This run uses the IHP SG13G2 PDK with a modified .lib file. The gates' delay, capacitance and power values were changed, so the results differ from those of the original IHP SG13G2. The other PDK files (.lef, .gds, wire RC) are unchanged.

===== config.mk =====
export PLATFORM = ihp-sg13g2
export DESIGN_NAME = inst_fetch
export DESIGN_NICKNAME = d
export VERILOG_FILES = /design/src/rtl/inst_fetch.sv
export SDC_FILE = /design/constraint.sdc
export NUM_CORES = 1
export LEC_CHECK = 0
export ABC_AREA = 1
export BUFFER_PORTS_ARGS = -buffer_cell sg13g2_buf_2
export CAP_MARGIN = 0
export CORE_MARGIN = 20
export CORE_UTILIZATION = 47
export DETAILED_ROUTE_END_ITERATION = 10
export LIB_FILES = /design/modified/sg13g2_stdcell_typ_1p20V_25C.lib
export PLACE_DENSITY = 0.63
export SLEW_MARGIN = 10
export SYNTH_ARGS = -nofsm -noshare
export SYNTH_HDL_FRONTEND = slang
export SYNTH_SLANG_ARGS = --single-unit

===== constraint.sdc =====
create_clock -name clk -period 1.6 [get_ports clk]
set_clock_uncertainty 0.05 [all_clocks]
set_input_delay 0.08 -clock clk [delete_from_list [all_inputs] [get_ports clk]]
set_output_delay 0.08 -clock clk [all_outputs]
set_load 0.01 [all_outputs]

===== src/rtl/inst_fetch.sv =====
// Instruction fetch stage: loadable program memory, start/stop fetch PC with wrap and redirect,
// and a 2-entry output FIFO feeding decode over a valid/ready handshake.
module inst_fetch #(
  parameter int unsigned IW = 14,
  parameter int unsigned AW = 5
) (
  input  logic          clk,
  input  logic          rst,
  input  logic          load_en,
  input  logic [AW-1:0] load_addr,
  input  logic [IW-1:0] load_data,
  input  logic          run,
  input  logic [AW-1:0] start_pc,
  input  logic [AW-1:0] last_pc,
  input  logic          redirect_valid,
  input  logic [AW-1:0] redirect_pc,
  output logic          out_valid,
  input  logic          out_ready,
  output logic [IW-1:0] inst_out,
  output logic [AW-1:0] pc_out,
  output logic          busy,
  output logic          done
);

  localparam int unsigned Depth = 1 << AW;

  typedef enum logic [1:0] {StIdle, StRun, StDrain} state_e;

  state_e        state_q, state_d;
  logic [AW-1:0] fetch_pc_q, fetch_pc_d;
  logic [AW-1:0] stop_pc_q, stop_pc_d;
  logic          inflight_q, inflight_d;
  logic [AW-1:0] inflight_pc_q, inflight_pc_d;
  logic [IW-1:0] rd_data_q, rd_data_d;
  logic [IW-1:0] fifo_inst_q [2];
  logic [IW-1:0] fifo_inst_d [2];
  logic [AW-1:0] fifo_pc_q [2];
  logic [AW-1:0] fifo_pc_d [2];
  logic [1:0]    count_q, count_d;
  logic          done_q, done_d;

  logic [IW-1:0] mem_q [Depth];

  logic          pop;
  logic          issue;
  logic          flush;
  logic          room;
  logic [2:0]    occupancy;
  logic [1:0]    cnt;

  assign out_valid = (count_q != 2'd0);
  assign pop       = out_valid & out_ready;
  assign inst_out  = out_valid ? fifo_inst_q[0] : '0;
  assign pc_out    = out_valid ? fifo_pc_q[0] : '0;
  assign busy      = (state_q != StIdle);
  assign done      = done_q;

  // Slots committed after this edge: entries that stay plus the read about to land.
  assign occupancy = {1'b0, count_q} - {2'b00, pop} + {2'b00, inflight_q};
  assign room      = (occupancy < 3'd2);

  always_comb begin
    state_d    = state_q;
    fetch_pc_d = fetch_pc_q;
    stop_pc_d  = stop_pc_q;
    done_d     = 1'b0;
    issue      = 1'b0;
    flush      = 1'b0;
    unique case (state_q)
      StIdle: begin
        if (run) begin
          state_d    = StRun;
          fetch_pc_d = start_pc;
          stop_pc_d  = last_pc;
        end
      end
      StRun: begin
        if (redirect_valid) begin
          flush      = 1'b1;
          fetch_pc_d = redirect_pc;
        end else if (room) begin
          issue      = 1'b1;
          fetch_pc_d = fetch_pc_q + AW'(1);
          if (fetch_pc_q == stop_pc_q) state_d = StDrain;
        end
      end
      StDrain: begin
        if (redirect_valid) begin
          flush      = 1'b1;
          fetch_pc_d = redirect_pc;
          state_d    = StRun;
        end else if ((count_q == 2'd0) && !inflight_q) begin
          state_d = StIdle;
          done_d  = 1'b1;
        end
      end
      default: state_d = StIdle;
    endcase
  end

  always_comb begin
    rd_data_d     = rd_data_q;
    inflight_pc_d = inflight_pc_q;
    inflight_d    = issue;
    fifo_inst_d   = fifo_inst_q;
    fifo_pc_d     = fifo_pc_q;
    cnt           = count_q;
    if (issue) begin
      rd_data_d     = mem_q[fetch_pc_q];
      inflight_pc_d = fetch_pc_q;
    end
    if (flush) begin
      cnt        = 2'd0;
      inflight_d = 1'b0;
    end else begin
      if (pop) begin
        fifo_inst_d[0] = fifo_inst_q[1];
        fifo_pc_d[0]   = fifo_pc_q[1];
        cnt            = cnt - 2'd1;
      end
      if (inflight_q) begin
        fifo_inst_d[cnt[0]] = rd_data_q;
        fifo_pc_d[cnt[0]]   = inflight_pc_q;
        cnt                 = cnt + 2'd1;
      end
    end
    count_d = cnt;
  end

  always_ff @(posedge clk) begin
    if (rst) begin
      state_q        <= StIdle;
      fetch_pc_q     <= '0;
      stop_pc_q      <= '0;
      inflight_q     <= 1'b0;
      inflight_pc_q  <= '0;
      rd_data_q      <= '0;
      fifo_inst_q[0] <= '0;
      fifo_inst_q[1] <= '0;
      fifo_pc_q[0]   <= '0;
      fifo_pc_q[1]   <= '0;
      count_q        <= 2'd0;
      done_q         <= 1'b0;
    end else begin
      state_q        <= state_d;
      fetch_pc_q     <= fetch_pc_d;
      stop_pc_q      <= stop_pc_d;
      inflight_q     <= inflight_d;
      inflight_pc_q  <= inflight_pc_d;
      rd_data_q      <= rd_data_d;
      fifo_inst_q[0] <= fifo_inst_d[0];
      fifo_inst_q[1] <= fifo_inst_d[1];
      fifo_pc_q[0]   <= fifo_pc_d[0];
      fifo_pc_q[1]   <= fifo_pc_d[1];
      count_q        <= count_d;
      done_q         <= done_d;
    end
  end

  // Program memory is deliberately not reset so a program survives rst.
  always_ff @(posedge clk) begin
    if ((state_q == StIdle) && load_en) mem_q[load_addr] <= load_data;
  end

endmodule


===== ihp-sg13g2_excerpts/config.mk =====
# From ihp-sg13g2/config.mk (excerpt)
# The design's config.mk overrides what is set with ?=.
export DONT_USE_CELLS += \
sg13g2_lgcp_1 \
sg13g2_sighold \
sg13g2_slgcp_1 \
sg13g2_dfrbp_2
export CORE_MARGIN ?= 17.5
export PLACE_DENSITY ?= 0.65
export MIN_ROUTING_LAYER    ?= Metal2
export MAX_ROUTING_LAYER    ?= Metal5

===== ihp-sg13g2_excerpts/tech.lef =====
# From ihp-sg13g2/lef/sg13g2_tech.lef (excerpt)
LAYER Metal1
  TYPE ROUTING ;
  DIRECTION HORIZONTAL ;
  PITCH 0.42 ;
  WIDTH 0.16 ;
END Metal1
LAYER Metal2
  TYPE ROUTING ;
  DIRECTION VERTICAL ;
  PITCH 0.48 ;
  WIDTH 0.20 ;
END Metal2
LAYER Metal3
  TYPE ROUTING ;
  DIRECTION HORIZONTAL ;
  PITCH 0.42 ;
  WIDTH 0.20 ;
END Metal3
LAYER Metal4
  TYPE ROUTING ;
  DIRECTION VERTICAL ;
  PITCH 0.48 ;
  WIDTH 0.20 ;
END Metal4
LAYER Metal5
  TYPE ROUTING ;
  DIRECTION HORIZONTAL ;
  PITCH 0.42 ;
  WIDTH 0.20 ;
END Metal5
# From ihp-sg13g2/lef/sg13g2_stdcell.lef (excerpt)
SITE CoreSite
  CLASS CORE ;
  SIZE 0.48 BY 3.78 ;
END CoreSite

===== ihp-sg13g2_excerpts/setRC.tcl =====
# From ihp-sg13g2/setRC.tcl (excerpt)
# Resistance in kohm and capacitance in pF, per um of wire. Final timing uses extracted values instead.
set_layer_rc -layer Metal2 -resistance 2.53519E-03 -capacitance 1.69121E-04
set_layer_rc -layer Metal3 -resistance 1.54329E-03 -capacitance 1.82832E-04
set_layer_rc -layer Metal4 -resistance 6.31424E-04 -capacitance 1.66454E-04
set_layer_rc -layer Metal5 -resistance 6.84051E-04 -capacitance 8.57431E-05
set_wire_rc -signal -resistance 2.07259E-03 -capacitance 1.73072E-04
set_wire_rc -clock -resistance 2.48603E-03 -capacitance 1.44812E-04

===== ihp-sg13g2_excerpts/modified/cells.lib =====
/* Modified .lib (not the original IHP SG13G2 values) */
/* An excerpt, not the whole library; the values are the modified ones that the flow read. Cells:
   for some kinds of gate, the type with the most instances after synthesis of run 1. It also covers
   part of the worst setup path after synthesis of run 1. Some of that path's arcs have their delay
   table, with only the index points near the path's slews and loads. Of an arc's conditions, only
   those that set its delay on the path are kept. Further tables are examples, with their first few
   index points only. Other cells, attributes and tables are omitted. */
/* /design/modified/sg13g2_stdcell_typ_1p20V_25C.lib (modified) */
library (sg13g2_stdcell_typ_1p20V_25C) {
  delay_model : table_lookup;
  capacitive_load_unit (1,pf);
  leakage_power_unit : "1pW";
  time_unit : "1ns";
  voltage_unit : "1V";
  nom_voltage : 1.2;
  power_lut_template (POWER_7x7ds1) {
    variable_1 : input_transition_time;
    variable_2 : total_output_net_capacitance;
  }
  lu_table_template (TIMING_DELAY_7x7ds1) {
    variable_1 : input_net_transition;
    variable_2 : total_output_net_capacitance;
  }
  power_lut_template (passive_POWER_7x1ds1) {
    variable_1 : input_transition_time;
  }
  cell (sg13g2_a21oi_1) {
    area : 9.072;
    cell_leakage_power : 135.083;
    pin (Y) {
      direction : "output";
      function : "!((A1*A2)+B1)";
      timing () {
        related_pin : "A1";
        timing_sense : negative_unate;
        timing_type : combinational;
        cell_rise (TIMING_DELAY_7x7ds1) {
          index_1 ("0.0186, 0.0966, 0.174");
          index_2 ("0.001, 0.0234, 0.039");
          values ( \
            "0.0234551, 0.0893515, 0.134368", \
            "0.0363239, 0.105581, 0.15081", \
            "0.0433683, 0.119226, 0.16503" \
          );
        }
      }
      internal_power () {
        related_pin : "B1";
        rise_power (POWER_7x7ds1) {
          index_1 ("0.0186, 0.0966");
          index_2 ("0.001, 0.0234");
          values ( \
            "0.00238116, 0.00285625", \
            "0.00231805, 0.00259201" \
          );
        }
      }
    }
    pin (A1) {
      direction : "input";
      capacitance : 0.00250155;
    }
    pin (A2) {
      direction : "input";
      capacitance : 0.00253108;
    }
    pin (B1) {
      direction : "input";
      capacitance : 0.00238898;
    }
  }
  cell (sg13g2_and2_2) {
    area : 10.8864;
    cell_leakage_power : 353.338;
    pin (X) {
      direction : "output";
      function : "(A*B)";
      timing () {
        related_pin : "A";
        timing_sense : positive_unate;
        timing_type : combinational;
        cell_rise (TIMING_DELAY_7x7ds1) {
          index_1 ("0.0186, 0.0966");
          index_2 ("0.001, 0.0468, 0.078");
          values ( \
            "0.0623813, 0.121529, 0.154976", \
            "0.0900159, 0.149804, 0.18325" \
          );
        }
      }
    }
    pin (A) {
      direction : "input";
      capacitance : 0.00289405;
    }
    pin (B) {
      direction : "input";
      capacitance : 0.00291067;
    }
  }
  cell (sg13g2_buf_8) {
    area : 23.5872;
    cell_leakage_power : 568.006;
    pin (X) {
      direction : "output";
      function : "A";
      timing () {
        related_pin : "A";
        timing_sense : positive_unate;
        timing_type : combinational;
        cell_rise (TIMING_DELAY_7x7ds1) {
          index_1 ("0.0186, 0.0966");
          index_2 ("0.001, 0.1872");
          values ( \
            "0.0391093, 0.0900977", \
            "0.0655749, 0.117387" \
          );
        }
      }
    }
    pin (A) {
      direction : "input";
      capacitance : 0.0087371;
    }
  }
  cell (sg13g2_dfrbpq_1) {
    area : 48.9888;
    cell_leakage_power : 592.199;
    pin (Q) {
      direction : "output";
      function : "IQ";
      timing () {
        related_pin : "CLK";
        timing_sense : non_unate;
        timing_type : rising_edge;
        cell_fall (TIMING_DELAY_7x7ds1) {
          index_1 ("0.0186, 0.0966");
          index_2 ("0.001, 0.0234, 0.039");
          values ( \
            "0.0863996, 0.117106, 0.136489", \
            "0.107461, 0.138238, 0.157698" \
          );
        }
      }
    }
    pin (CLK) {
      direction : "input";
      capacitance : 0.00229883;
      internal_power () {
        rise_power (passive_POWER_7x1ds1) {
          index_1 ("0.0186, 0.0966, 0.174");
          values ( \
            "0.00894791, 0.00863501, 0.00865639" \
          );
        }
      }
    }
    pin (D) {
      direction : "input";
      capacitance : 0.00117828;
    }
    pin (RESET_B) {
      direction : "input";
      capacitance : 0.00422193;
    }
    ff (IQ,IQN) {
      clear : "RESET_B'";
      clocked_on : "CLK";
      next_state : "D";
    }
  }
  cell (sg13g2_inv_1) {
    area : 5.4432;
    cell_leakage_power : 85.0543;
    pin (Y) {
      direction : "output";
      function : "!(A)";
      timing () {
        related_pin : "A";
        timing_sense : negative_unate;
        timing_type : combinational;
        cell_rise (TIMING_DELAY_7x7ds1) {
          index_1 ("0.0186, 0.0966, 0.174");
          index_2 ("0.001, 0.0234, 0.039");
          values ( \
            "0.01748, 0.0721624, 0.108916", \
            "0.0338584, 0.108272, 0.146491", \
            "0.0420404, 0.136876, 0.179551" \
          );
        }
      }
    }
    pin (A) {
      direction : "input";
      capacitance : 0.0026954;
    }
  }
  cell (sg13g2_mux2_1) {
    area : 18.144;
    cell_leakage_power : 389.216;
    pin (X) {
      direction : "output";
      function : "(!S*A0)+(S*A1)";
      timing () {
        related_pin : "A0";
        timing_sense : positive_unate;
        timing_type : combinational;
        cell_rise (TIMING_DELAY_7x7ds1) {
          index_1 ("0.0186, 0.0966, 0.174");
          index_2 ("0.001, 0.0234");
          values ( \
            "0.0388812, 0.0736365", \
            "0.056359, 0.091278", \
            "0.0682525, 0.103611" \
          );
        }
      }
    }
    pin (A0) {
      direction : "input";
      capacitance : 0.0025303;
    }
    pin (A1) {
      direction : "input";
      capacitance : 0.002625;
    }
    pin (S) {
      direction : "input";
      capacitance : 0.00459578;
    }
  }
  cell (sg13g2_nand2_1) {
    area : 7.2576;
    cell_leakage_power : 124.306;
    pin (Y) {
      direction : "output";
      function : "!(A*B)";
    }
    pin (A) {
      direction : "input";
      capacitance : 0.00291479;
    }
    pin (B) {
      direction : "input";
      capacitance : 0.0030079;
    }
  }
  cell (sg13g2_nand2_2) {
    area : 10.8864;
    pin (Y) {
      direction : "output";
      function : "!(A*B)";
      timing () {
        related_pin : "A";
        timing_sense : negative_unate;
        timing_type : combinational;
        cell_fall (TIMING_DELAY_7x7ds1) {
          index_1 ("0.0186, 0.0966");
          index_2 ("0.001, 0.0468");
          values ( \
            "0.0180433, 0.0835165", \
            "0.0316317, 0.110425" \
          );
        }
      }
    }
    pin (A) {
      direction : "input";
      capacitance : 0.00564754;
    }
    pin (B) {
      direction : "input";
      capacitance : 0.00577026;
    }
  }
  cell (sg13g2_nand3b_1) {
    area : 12.7008;
    pin (Y) {
      direction : "output";
      function : "!(!A_N*B*C)";
      timing () {
        related_pin : "B";
        timing_sense : negative_unate;
        timing_type : combinational;
        cell_fall (TIMING_DELAY_7x7ds1) {
          index_1 ("0.0186, 0.0966");
          index_2 ("0.001, 0.0234");
          values ( \
            "0.0365505, 0.125073", \
            "0.0526681, 0.14686" \
          );
        }
      }
    }
    pin (A_N) {
      direction : "input";
      capacitance : 0.00224479;
    }
    pin (B) {
      direction : "input";
      capacitance : 0.00300282;
    }
    pin (C) {
      direction : "input";
      capacitance : 0.00301974;
    }
  }
  cell (sg13g2_nor2_1) {
    area : 7.2576;
    cell_leakage_power : 93.7036;
    pin (Y) {
      direction : "output";
      function : "!(A+B)";
    }
    pin (A) {
      direction : "input";
      capacitance : 0.00252376;
    }
    pin (B) {
      direction : "input";
      capacitance : 0.00242282;
    }
  }
  cell (sg13g2_nor2_2) {
    area : 10.8864;
    pin (Y) {
      direction : "output";
      function : "!(A+B)";
      timing () {
        related_pin : "A";
        timing_sense : negative_unate;
        timing_type : combinational;
        cell_rise (TIMING_DELAY_7x7ds1) {
          index_1 ("0.0186, 0.0966, 0.174");
          index_2 ("0.001, 0.0234, 0.039");
          values ( \
            "0.0311217, 0.0839004, 0.119732", \
            "0.0495552, 0.108149, 0.14461", \
            "0.0589264, 0.126977, 0.165564" \
          );
        }
      }
    }
    pin (A) {
      direction : "input";
      capacitance : 0.00481676;
    }
    pin (B) {
      direction : "input";
      capacitance : 0.00465159;
    }
  }
  cell (sg13g2_o21ai_1) {
    area : 9.072;
    cell_leakage_power : 108.91;
    pin (Y) {
      direction : "output";
      function : "!((A1+A2)*B1)";
      timing () {
        related_pin : "B1";
        timing_sense : negative_unate;
        timing_type : combinational;
        when : "(!A1 * A2)";
        cell_rise (TIMING_DELAY_7x7ds1) {
          index_1 ("0.0186, 0.0966");
          index_2 ("0.001, 0.0234");
          values ( \
            "0.0144162, 0.0571247", \
            "0.0274956, 0.0809908" \
          );
        }
      }
      internal_power () {
        related_pin : "B1";
        rise_power (POWER_7x7ds1) {
          index_1 ("0.0186, 0.0966, 0.174");
          index_2 ("0.001, 0.0234, 0.039");
          values ( \
            "0.0014327, 0.00186716, 0.00186071", \
            "0.00130295, 0.00166749, 0.00170045", \
            "0.00142839, 0.00154511, 0.00166046" \
          );
        }
      }
    }
    pin (A1) {
      direction : "input";
      capacitance : 0.0032704;
    }
    pin (A2) {
      direction : "input";
      capacitance : 0.00324038;
    }
    pin (B1) {
      direction : "input";
      capacitance : 0.00311334;
    }
  }
  cell (sg13g2_tiehi) {
    area : 7.2576;
    cell_leakage_power : 50.5175;
    pin (L_HI) {
      direction : "output";
      function : "1";
    }
  }
  cell (sg13g2_xnor2_1) {
    area : 14.5152;
    cell_leakage_power : 227.877;
    pin (Y) {
      direction : "output";
      function : "!(A^B)";
      timing () {
        related_pin : "A";
        timing_sense : non_unate;
        timing_type : combinational;
        cell_rise (TIMING_DELAY_7x7ds1) {
          index_1 ("0.0186, 0.0966");
          index_2 ("0.001, 0.0234");
          values ( \
            "0.0299179, 0.102528", \
            "0.0450658, 0.120221" \
          );
        }
      }
    }
    pin (A) {
      direction : "input";
      capacitance : 0.00646506;
    }
    pin (B) {
      direction : "input";
      capacitance : 0.00585156;
    }
  }
}

Results with the modified .lib:
# Yosys cells after proc, flatten, opt, wreduce, memory -nomap -nowiden
# Memories as Yosys holds them, arrays and structs flattened. A register that Yosys moved wholly into a read port is not among the register bits.
# Cells that the tools add are included.
[classes]
n_eq_ne = 10
n_lt_le_gt_ge = 3
n_reduce_logical = 16
muxes = 37
bitwise = 4
addsub = 5
[op_table]
columns = ["cell", "n"]
rows = [
  ["$mux 14", 4],
  ["$mux 5", 8],
  ["$bwmux 28", 1],
  ["$mux 28", 1],
  ["$mux 2", 9],
  ["$pmux 5 s3", 1],
  ["$demux 14 s1", 1],
  ["$bwmux 10", 1],
  ["$mux 10", 1],
  ["$ne 2x2->1 const B", 5],
  ["$mux 1", 8],
  ["$ne 3x3->1 const B", 2],
  ["$pmux 2 s3", 1],
  ["$add 5x1->5 const B", 1],
  ["$demux 5 s1", 1],
  ["$eq 5x5->1", 1],
  ["$reduce_and 5->1", 1],
  ["$logic_not 2->1", 2],
  ["$reduce_and 2->1", 2],
  ["$reduce_and 4->1", 1],
  ["$reduce_bool 2->1", 2],
  ["$reduce_or 2->1", 2],
  ["$add 3x1->3", 1],
  ["$logic_and 1x1->1", 3],
  ["other kinds (14)", 15],
]
[totals]
ramBits = 448
wordCells = 87
register_bits = 59
n_memories = 1
out_inout_bits = 22
[mem_list]
columns = ["memory", "words", "word_bits", "read_ports", "rd_clocked_by_memory_dff", "wr", "line", "source"]
rows = [
  ["mem_q", 32, 14, 1, 1, 1, "42", "logic [IW-1:0] mem_q [Depth];"],
]

# Depth between registers and ports, before layout
# Gate-level depths: netlist of run 1.
[depth]
word_depth = 11
depth_mapped = 12

# Worst setup path before layout of run 1
# No wires, ideal clock.
[synth_path]
path_kind = "reg2reg"
from = "reg state_q[1]"
to = "mem mem_q[0][9]"
setup_time_ns = 0.066
slack_ns = 0.878
arrival_time_ns = 0.606
path_stages_with_launch = 11
cell_sequence = "dfrbpq_1 > buf_8 > nor2_2 > nand3b_1 > nor2_2 > buf_8 > and2_2 > buf_8 > buf_16 > nand2_2 > o21ai_1"
[synth_via]
elab_chain_cells = 4
[synth_lines]
columns = ["item", "line", "source"]
rows = [
  ["from (decl)", "29", "state_e state_q, state_d;"],
  ["from (signal assigned)", "132", "state_q <= StIdle;"],
  ["from (signal assigned)", "145", "state_q <= state_d;"],
  ["$logic_not 2->1", "162", "if ((state_q == StIdle) && load_en) mem_q[load_addr] <= load_data;"],
  ["$logic_and 1x1->1", "162", ""],
  ["$mux 1", "162", ""],
  ["$mux 1 (implied by the code)", "162", ""],
  ["to (decl)", "42", ""],
]
# Every way passes these cells.

# Worst setup path after layout of run 1
[layout_path]
from = "reg fetch_pc_q[1]"
to = "reg fetch_pc_q[4]"
[layout_via]
elab_chain_cells = 4
[layout_lines]
columns = ["item", "line", "source"]
rows = [
  ["from (decl)", "30", "logic [AW-1:0] fetch_pc_q, fetch_pc_d;"],
  ["from (signal assigned)", "146", "fetch_pc_q <= fetch_pc_d;"],
  ["$add 5x1->5", "83", "fetch_pc_d = fetch_pc_q + AW'(1);"],
  ["$mux 5", "81", "end else if (room) begin"],
  ["$mux 5", "78", "if (redirect_valid) begin"],
  ["$pmux 5 s3", "69", "unique case (state_q)"],
]
# Every way passes these cells. The select of a mux whose other input is x is not followed.
# A chain may end at the register's enable or synchronous reset.

# Cells and area after synthesis of run 1, for the excerpt's cell types
[synth_cells_by_type]
columns = ["lib_cell", "n", "total_area_um2"]
rows = [
  ["a21oi_1", 525, 4762.8],
  ["dfrbpq_1", 521, 25523.2],
  ["o21ai_1", 445, 4037.0],
  ["inv_1", 286, 1556.8],
  ["nor2_1", 273, 1981.3],
  ["nand2_1", 225, 1633.0],
  ["nand2_2", 162, 1763.6],
  ["buf_8", 78, 1839.8],
  ["nor2_2", 44, 479.0],
  ["and2_2", 21, 228.6],
  ["mux2_1", 12, 217.7],
  ["nand3b_1", 3, 38.1],
  ["xnor2_1", 2, 29.0],
  ["tiehi", 1, 7.3],
  ["types not in the excerpt (18)", 399, 5100.7],
  ["all cells", 2997, 49197.9],
]

# Cell delays on the worst setup path before layout of run 1
# No wires, ideal clock.
[synth_launch]
path_kind = "reg2reg"
launch_clk_at_ns = 0.0000
[synth_path_arcs]
columns = ["lib_cell", "pins", "edges", "input_transition_ns", "output_load_pF", "cell_delay_ns"]
rows = [
  ["dfrbpq_1", "CLK -> Q", "rise -> fall", 0.0000, 0.0086, 0.0918],
  ["buf_8", "A -> X", "fall -> fall", 0.0203, 0.0241, 0.0504],
  ["nor2_2", "A -> Y", "fall -> rise", 0.0172, 0.0139, 0.0612],
  ["nand3b_1", "B -> Y", "rise -> fall", 0.0604, 0.0091, 0.0781],
  ["nor2_2", "B -> Y", "fall -> rise", 0.0675, 0.0089, 0.0560],
  ["buf_8", "A -> X", "rise -> rise", 0.0493, 0.0232, 0.0556],
  ["and2_2", "A -> X", "rise -> rise", 0.0185, 0.0089, 0.0725],
  ["buf_8", "A -> X", "rise -> rise", 0.0303, 0.0483, 0.0561],
  ["buf_16", "A -> X", "rise -> rise", 0.0264, 0.0481, 0.0484],
  ["nand2_2", "A -> Y", "rise -> fall", 0.0184, 0.0030, 0.0209],
  ["o21ai_1", "B1 -> Y", "fall -> rise", 0.0194, 0.0012, 0.0149],
]
[synth_path_end]
arrival_time_ns = 0.6058
t_required_ns = 1.4840
slack_ns = 0.8781

Results with the modified .lib:
==> qor.csv, run 1 <==
metric;value;unit
crit-path cells;buf_1 -> nand2_1 -> buf_1 -> nor2_2 -> nand2_1 -> nand2_1 -> nand3_1 -> and3_1 -> dlygate4sd3_1 -> a21oi_1;
Fin. Hold Viols;0;
initial antenna violation count;0;
Primary FF master, synth;dfrbpq_1;
top-area cell type share of the netlist area;0.519;
slew margin rel.;0.791;
Starting DRT DRC Count;1263;
critical path capture point type;flip-flop;
H-Tree Depth;4;
Area Overhead vs Synth;14.5;%
R2R Setup Slk;230;ps
Avg Inst Size Synth;16.4;um2
Filler cells;5665;
Synth top cells by count;525 x a21oi_1, 521 x dfrbpq_1, 445 x o21ai_1;
CTS buffer count;83;
Critical Path RT;1710;ps
P_int;29000;uW
placed cell count;3646;
Worst-path clk slew;20;ps
die width;364;um
Least-Margin Pin Slew;525;ps
slowest cell on the critical path;dlygate4sd3_1;
static leakage;2.94;uW
RSZ-0062 raised after global routing;false;
root buffer cell;buf_16;
f_max;728;MHz
Place WS;369;ps
setup TNS;0;ps
crit-path max FO;8;
reg2reg end;fetch_pc_q[4];
R2R Path Start;fetch_pc_q[1];
worst setup margin;226;ps
Port Buffer Count;61;
synth top area cells;dfrbpq_1 52%, a21oi_1 9.7%, o21ai_1 8.2%;
Slew Limit Fails;0;
# setup viols final;0;
register area;25500;um2
Unique masters post-synth;32;
CTS tree;done;
Comb power frac;0.126;
vias per inst;5.83;
GP Congestion;0.495;
vias;22000;
Final nets;3802;
critical path class;reg -> reg;
Sw Ratio;0.211;
drt drc;0;
HPWL Detailed;82800;um
Hold Path Class;in -> reg;
vias in the first global route;22000;
row count;84;
Finished Layout Cells;3776;
P per Cell Area;653;nW/um2
Die H;364;um
max-fanout violation count;1;
Synth warnings;1;
Critical Path Source Type;flip-flop;
first-pass GRT wire length;161000;um
drt total wl;108000;um
post-synthesis sequential area ratio;0.519;
Max VDD drop;9500;uV
drt pass-1 iters;5;
worst-skew pair later-pin latency;230;ps
CTS Buffer Depth;3;
CP dominant cell by count;nand2_1;
critical path's largest stage delay;280;ps
Clk pwr share;0.380;
share of layout cells above drive strength 1;0.122;
CORE AREA;103000;um2
Area after DPL;51400;um2
register bit total from synthesis;521;
final hold slack;58.4;ps
status;finished with violations;
Post-Synthesis Cell Area;49200;um2
Final Instance Area;56300;um2
Boundary Pins;62;
Tot GR Track Use;0.105;
Worst Path Arrival;1480;ps
Tmin final;1370;ps
cells on worst reg2reg path;10;
routed len/inst;28.5;um
violated checks;fanout limit;
multi-input logic area;17300;um2
P_sw;7780;uW
count leader, synth;a21oi_1;
Hold Crit Depth;5;
Sink Count;521;
pin count of the biggest net entering global routing;17;
tap cells;0;
fin crit share;0.859;
max cap viols;0;
Reg power frac;0.494;
Hold Path Origin;run;
Remaining Overflow, GRT;0;
antenna-violating nets left;0;
Hold EP;fetch_pc_q[3];
Die Area;132000;um2
Post-Syn Instances;2997;
area leader, netlist;dfrbpq_1;
diode count;0;
Initial Utilization;0.480;
-- stage by stage --
| step | utilization | total power, uW |
|---|---|---|
| finish | 0.549 | 36800 |
| global route | 0.549 | 38100 |
| CTS | 0.549 | 36800 |
| detailed placement | 0.501 | 22700 |
| global placement | 0.501 | 22500 |
| floorplan | - | 21100 |
-- cell usage in the layout (no fill, tap or decap), types with 79 or more instances in the layout --
cell	n
tiehi	521
a21oi_1	525
nor2_1	273
buf_1	320
inv_1	286
nand2_2	162
nand2_1	225
buf_2	79
buf_16	98
dfrbpq_1	521
o21ai_1	445
-- metal layers --
metal | global-route usage | wire length (um) | vias up
Metal1 | - | - | 11300
Metal2 | 0.245 | 52300 | 10100
Metal3 | 0.181 | 50700 | 627
Metal4 | 0.00185 | 4670 | 7
Metal5 | 0 | 12 | -
-- layout make-up --
| class | instances | area share |
|---|---|---|
| Sequential cell | 521 | 0.453 |
| Multi-Input combinational cell | 1909 | 0.308 |
| Clock buffer | 99 | 0.0790 |
| Tie cell | 521 | 0.0671 |
| Timing Repair Buffer | 434 | 0.0644 |
| Inverter | 292 | 0.0284 |
-- flip-flops by register name, summed over array words and instances, names as in the netlist --
name	flops
count_q	2
done	1
fetch_pc_q	5
fifo_inst_q	28
fifo_pc_q	10
inflight_pc_q	5
inflight_q	1
mem_q	448
rd_data_q	14
state_q	2
stop_pc_q	5
-- kinds of logic after synthesis --
family,after synthesis,share of synthesized area
buffers and inverters,566,0.129
xor gates and xnor gates,4,0.00118
and+or+nand+nor,839,0.146
DFF,521,0.519
other,1,0.000148
muxes,12,0.00443
AOI/OAI and AO/OA,1054,0.201
-- worst max path at each step --
stage                              from       endpoint  slack (ps)  depth (start not counted)
after CTS                 fetch_pc_q[1]  fetch_pc_q[4]         280                         10
after floorplan              state_q[1]    mem_q[0][9]         880                         10
after detailed placement     state_q[1]   mem_q[22][5]         370                          7
after global routing      fetch_pc_q[1]  fetch_pc_q[4]         190                         10
final                     fetch_pc_q[1]  fetch_pc_q[4]         230                         10
after global placement       state_q[1]   mem_q[22][2]         410                          7
-- critical path: cells and delay by family (launching register included) --
family | cells | cell delay [ps]
AOI/OAI and AO/OA | 1 | 30
buffers and inverters | 3 | 590
DFF | 1 | 110
and+or+nand+nor | 6 | 530
-- timing repair --
action / in CTS / in global routing
gates resized for setup: 0 / 0
endpoints found under the hold margin: 88 / 0
setup buffers: 0 / 0
hold buffers: 31 / 0
-- power by group through the flow --
stage                     sequential, uW  combinational [uW]  clock (uW)
after floorplan                    17900                3240           0
after global placement             18200                4340           0
after detailed placement           18200                4450           0
after CTS                          18200                4560       14000
after global routing               18400                5240       14500
final                              18200                4630       14000
Power figures use the tool's default switching activity.
==> inputs of run 2 (changes only) <==
- ABC_AREA: 1 -> default
- CAP_MARGIN: 0 -> default
- CORE_ASPECT_RATIO: default -> 2
Results with the modified .lib:
==> qor.csv, run 2 <==
metric;value;unit;change
RSZ-0062 raised after global routing;false;;unchanged
fin crit share;0.784;;was 0.859
row count;115;;was 84
Post-Syn Instances;1862;;was 2,997
synth top area cells;dfrbpq_1 56%, mux2_1 19%, mux4_1 8.8%;;was dfrbpq_1 52%, a21oi_1 9.7%, o21ai_1 8.2%
post-synthesis sequential area ratio;0.562;;was 0.519
max FFs per register;448;;unchanged
Die H;480;um;was 364 um
critical path's largest stage delay;290;ps;was 280 ps
P_int;28700;uW;was 29,000 uW
Hold Path Class;in -> reg;;unchanged
tap cells;0;;unchanged
critical path class;reg -> reg;;unchanged
P per Cell Area;643;nW/um2;was 653 nW/um2
Avg Inst Size Synth;24.4;um2;was 16.4 um2
largest register by flop count;mem_q;;unchanged
crit-path cells;nor2_2 -> buf_1 -> nand3_1 -> dlygate4sd3_1 -> a21oi_1 -> dlygate4sd3_1;;was buf_1 -> nand2_1 -> buf_1 -> nor2_2 -> nand2_1 -> nand2_1 -> nand3_1 -> and3_1 -> dlygate4sd3_1 -> a21oi_1
diode count;0;;unchanged
register bit total from synthesis;521;;unchanged
CP dominant cell by count;dlygate4sd3_1;;was nand2_1
Die Area;125000;um2;was 132,000 um2
P_sw;6150;uW;was 7780 uW
Unique masters post-synth;36;;was 32
first-pass GRT wire length;137000;um;was 161,000 um
crit path buf inv count;3;;unchanged
critical path capture point type;flip-flop;;unchanged
Synth warnings;1;;unchanged
Place WS;408;ps;was 369 ps
f_max;797;MHz;was 728 MHz
wl on Metal2;54900;um;was 52,300 um
vias;15900;;was 22,000
Tot GR Track Use;0.0983;;was 0.105
worst-skew pair later-pin latency;220;ps;was 230 ps
reg2reg end;stop_pc_q[0];;was fetch_pc_q[4]
max-fanout violation count;1;;unchanged
drt pass-1 iters;5;;unchanged
Boundary Pins;62;;unchanged
setup TNS;0;ps;unchanged
# setup viols final;0;;unchanged
Critical Path Source;state_q[1];;was fetch_pc_q[1]
CTS Buffer Depth;3;;unchanged
Worst Path Arrival;1360;ps;was 1480 ps
Reg power frac;0.494;;about the same
violated checks;fanout limit;;unchanged
CORE AREA;95400;um2;was 103,000 um2
initial antenna violation count;1;;was 0
Sw Ratio;0.177;;was 0.211
cells on worst reg2reg path;6;;was 10
share of layout cells above drive strength 1;0.0833;;was 0.122
Metal3 WL;35300;um;was 50,700 um
pin count of the biggest net entering global routing;17;;unchanged
max cap viols;0;;unchanged
crit-path leading delay family;buffers and inverters;;unchanged
slowest cell on the critical path;dlygate4sd3_1;;unchanged
die width;260;um;was 364 um
Setup crit end;stop_pc_q[0];;was fetch_pc_q[4]
Clk pwr share;0.400;;was 0.380
Port Buffer Count;61;;unchanged
vias in the first global route;16800;;was 22,000
Sink Count;521;;unchanged
Crit. path cell count;6;;was 10
Synth top cells by count;521 x dfrbpq_1, 469 x mux2_1, 105 x mux4_1;;was 525 x a21oi_1, 521 x dfrbpq_1, 445 x o21ai_1
vias per inst;6.17;;was 5.83
Max Used Layer;Metal5;;unchanged
status;finished with violations;;unchanged
drt drc;0;;unchanged
Final nets;2606;;was 3,802
Fin. Hold Viols;0;;unchanged
Critical Path RT;1710;ps;about the same
crit-path max FO;8;;unchanged
commonest cells after routing, fill and taps aside;521 x dfrbpq_1, 521 x tiehi, 469 x mux2_1;;was 525 x a21oi_1, 521 x dfrbpq_1, 521 x tiehi
CTS buffer count;83;;unchanged
Largest regs;mem_q (448), fifo_inst_q (28), rd_data_q (14);;unchanged
Worst-path clk slew;20;ps;about the same
H-Tree Depth;4;;unchanged
Max VDD drop;38000;uV;was 9500 uV
Tmin final;1260;ps;was 1370 ps
CTS tree;done;;unchanged
Initial Utilization;0.477;;was 0.480
Setup Buffers After CTS;0;;unchanged
GP Congestion;0.501;;was 0.495
Area Overhead vs Synth;19.0;%;was 14.5%
routed len/inst;36.1;um;was 28.5 um
top-area cell type share of the netlist area;0.562;;was 0.519
Remaining Overflow, GRT;0;;unchanged
Post-Synthesis Cell Area;45400;um2;was 49,200 um2
worst setup margin;345;ps;was 226 ps
Slew Limit Fails;0;;unchanged
antenna-violating nets left;0;;unchanged
Hold Crit Depth;4;;was 5
DR WL Metal4;2760;um;was 4670 um
Starting DRT DRC Count;869;;was 1,263
slew margin rel.;0.855;;was 0.791
Comb power frac;0.106;;was 0.126
HPWL Detailed;71400;um;was 82,800 um
Primary FF master, synth;dfrbpq_1;;unchanged
R2R Setup Slk;340;ps;was 230 ps
count leader, synth;dfrbpq_1;;was a21oi_1
area leader, netlist;dfrbpq_1;;unchanged
Least-Margin Pin Slew;364;ps;was 525 ps
static leakage;2.76;uW;was 2.94 uW
drt total wl;93000;um;was 108,000 um
root buffer cell;buf_16;;unchanged
Critical Path Source Type;flip-flop;;unchanged
R2R Path Start;state_q[1];;was fetch_pc_q[1]
## run 2: how the worst min path moves through the flow
stage | from | endpoint | slack (ps)
6_report | start_pc[1] | fetch_pc_q[1] | 40
5_1_grt | redirect_pc[3] | fetch_pc_q[3] | 5
2_1_floorplan | last_pc[4] | stop_pc_q[4] | 80
4_1_cts | start_pc[1] | fetch_pc_q[1] | 0.3
3_3_place_gp | fifo_inst_q[13] | fifo_inst_q[13] | 100
3_5_place_dp | fifo_pc_q[1] | fifo_pc_q[1] | 100
## run 2: worst min-delay path, cell delays in order
cell and delay (ps):
buf_2 50, mux2_1 60, o21ai_1 50, o21ai_1 50
## run 2: through the flow
step                area (um2)  cells  hold slack (ps)  total power, uW   util
global route             54100   2580             5.17            35800  0.567
global placement         49000   2440             99.3            20700  0.514
finish                   54100   2580             35.8            34800  0.567
CTS                      54100   2580            0.285            34900  0.567
detailed placement       49000   2440              101            20900  0.514
floorplan                49200   2382             84.6            19800      -
## run 2: power by group through the flow
stage               registers, uW  logic (uW)  clock network [uW]
detailed placement          17300        3580                   0
floorplan                   17000        2820                   0
global route                17400        3990               14400
finish                      17200        3680               13900
global placement            17200        3520                   0
CTS                         17200        3680               14000
## run 2: area by class of cell
class / instances / area, um2
Sequential cell: 521 / 25500
Timing Repair Buffer: 321 / 2910
Multi-Input combinational cell: 1087 / 17300
Clock buffer: 99 / 4450
Tie cell: 521 / 3780
Inverter: 31 / 171
Fill cell: 4740 / 41300
## run 2: logic make-up after synthesis
family,Yosys count,share of synthesized area
AOI/OAI and AO/OA,170,0.0380
buffers and inverters,253,0.0583
xor gates and xnor gates,9,0.00287
other,1,0.000160
and+or+nand+nor,334,0.0637
muxes,574,0.275
DFF,521,0.562
## run 2: what timing repair did
action                                 4_1_cts  5_1_grt
endpoints found under the hold margin       98        0
hold buffers                                41        0
setup endpoints to repair                    0        0
gates resized for setup                      0        0
## run 2: routing by layer
layer   vias to the layer above  track usage
Metal5                        -            0
Metal1                     8071            -
Metal3                      337        0.133
Metal4                        2      0.00253
Metal2                     7501        0.274
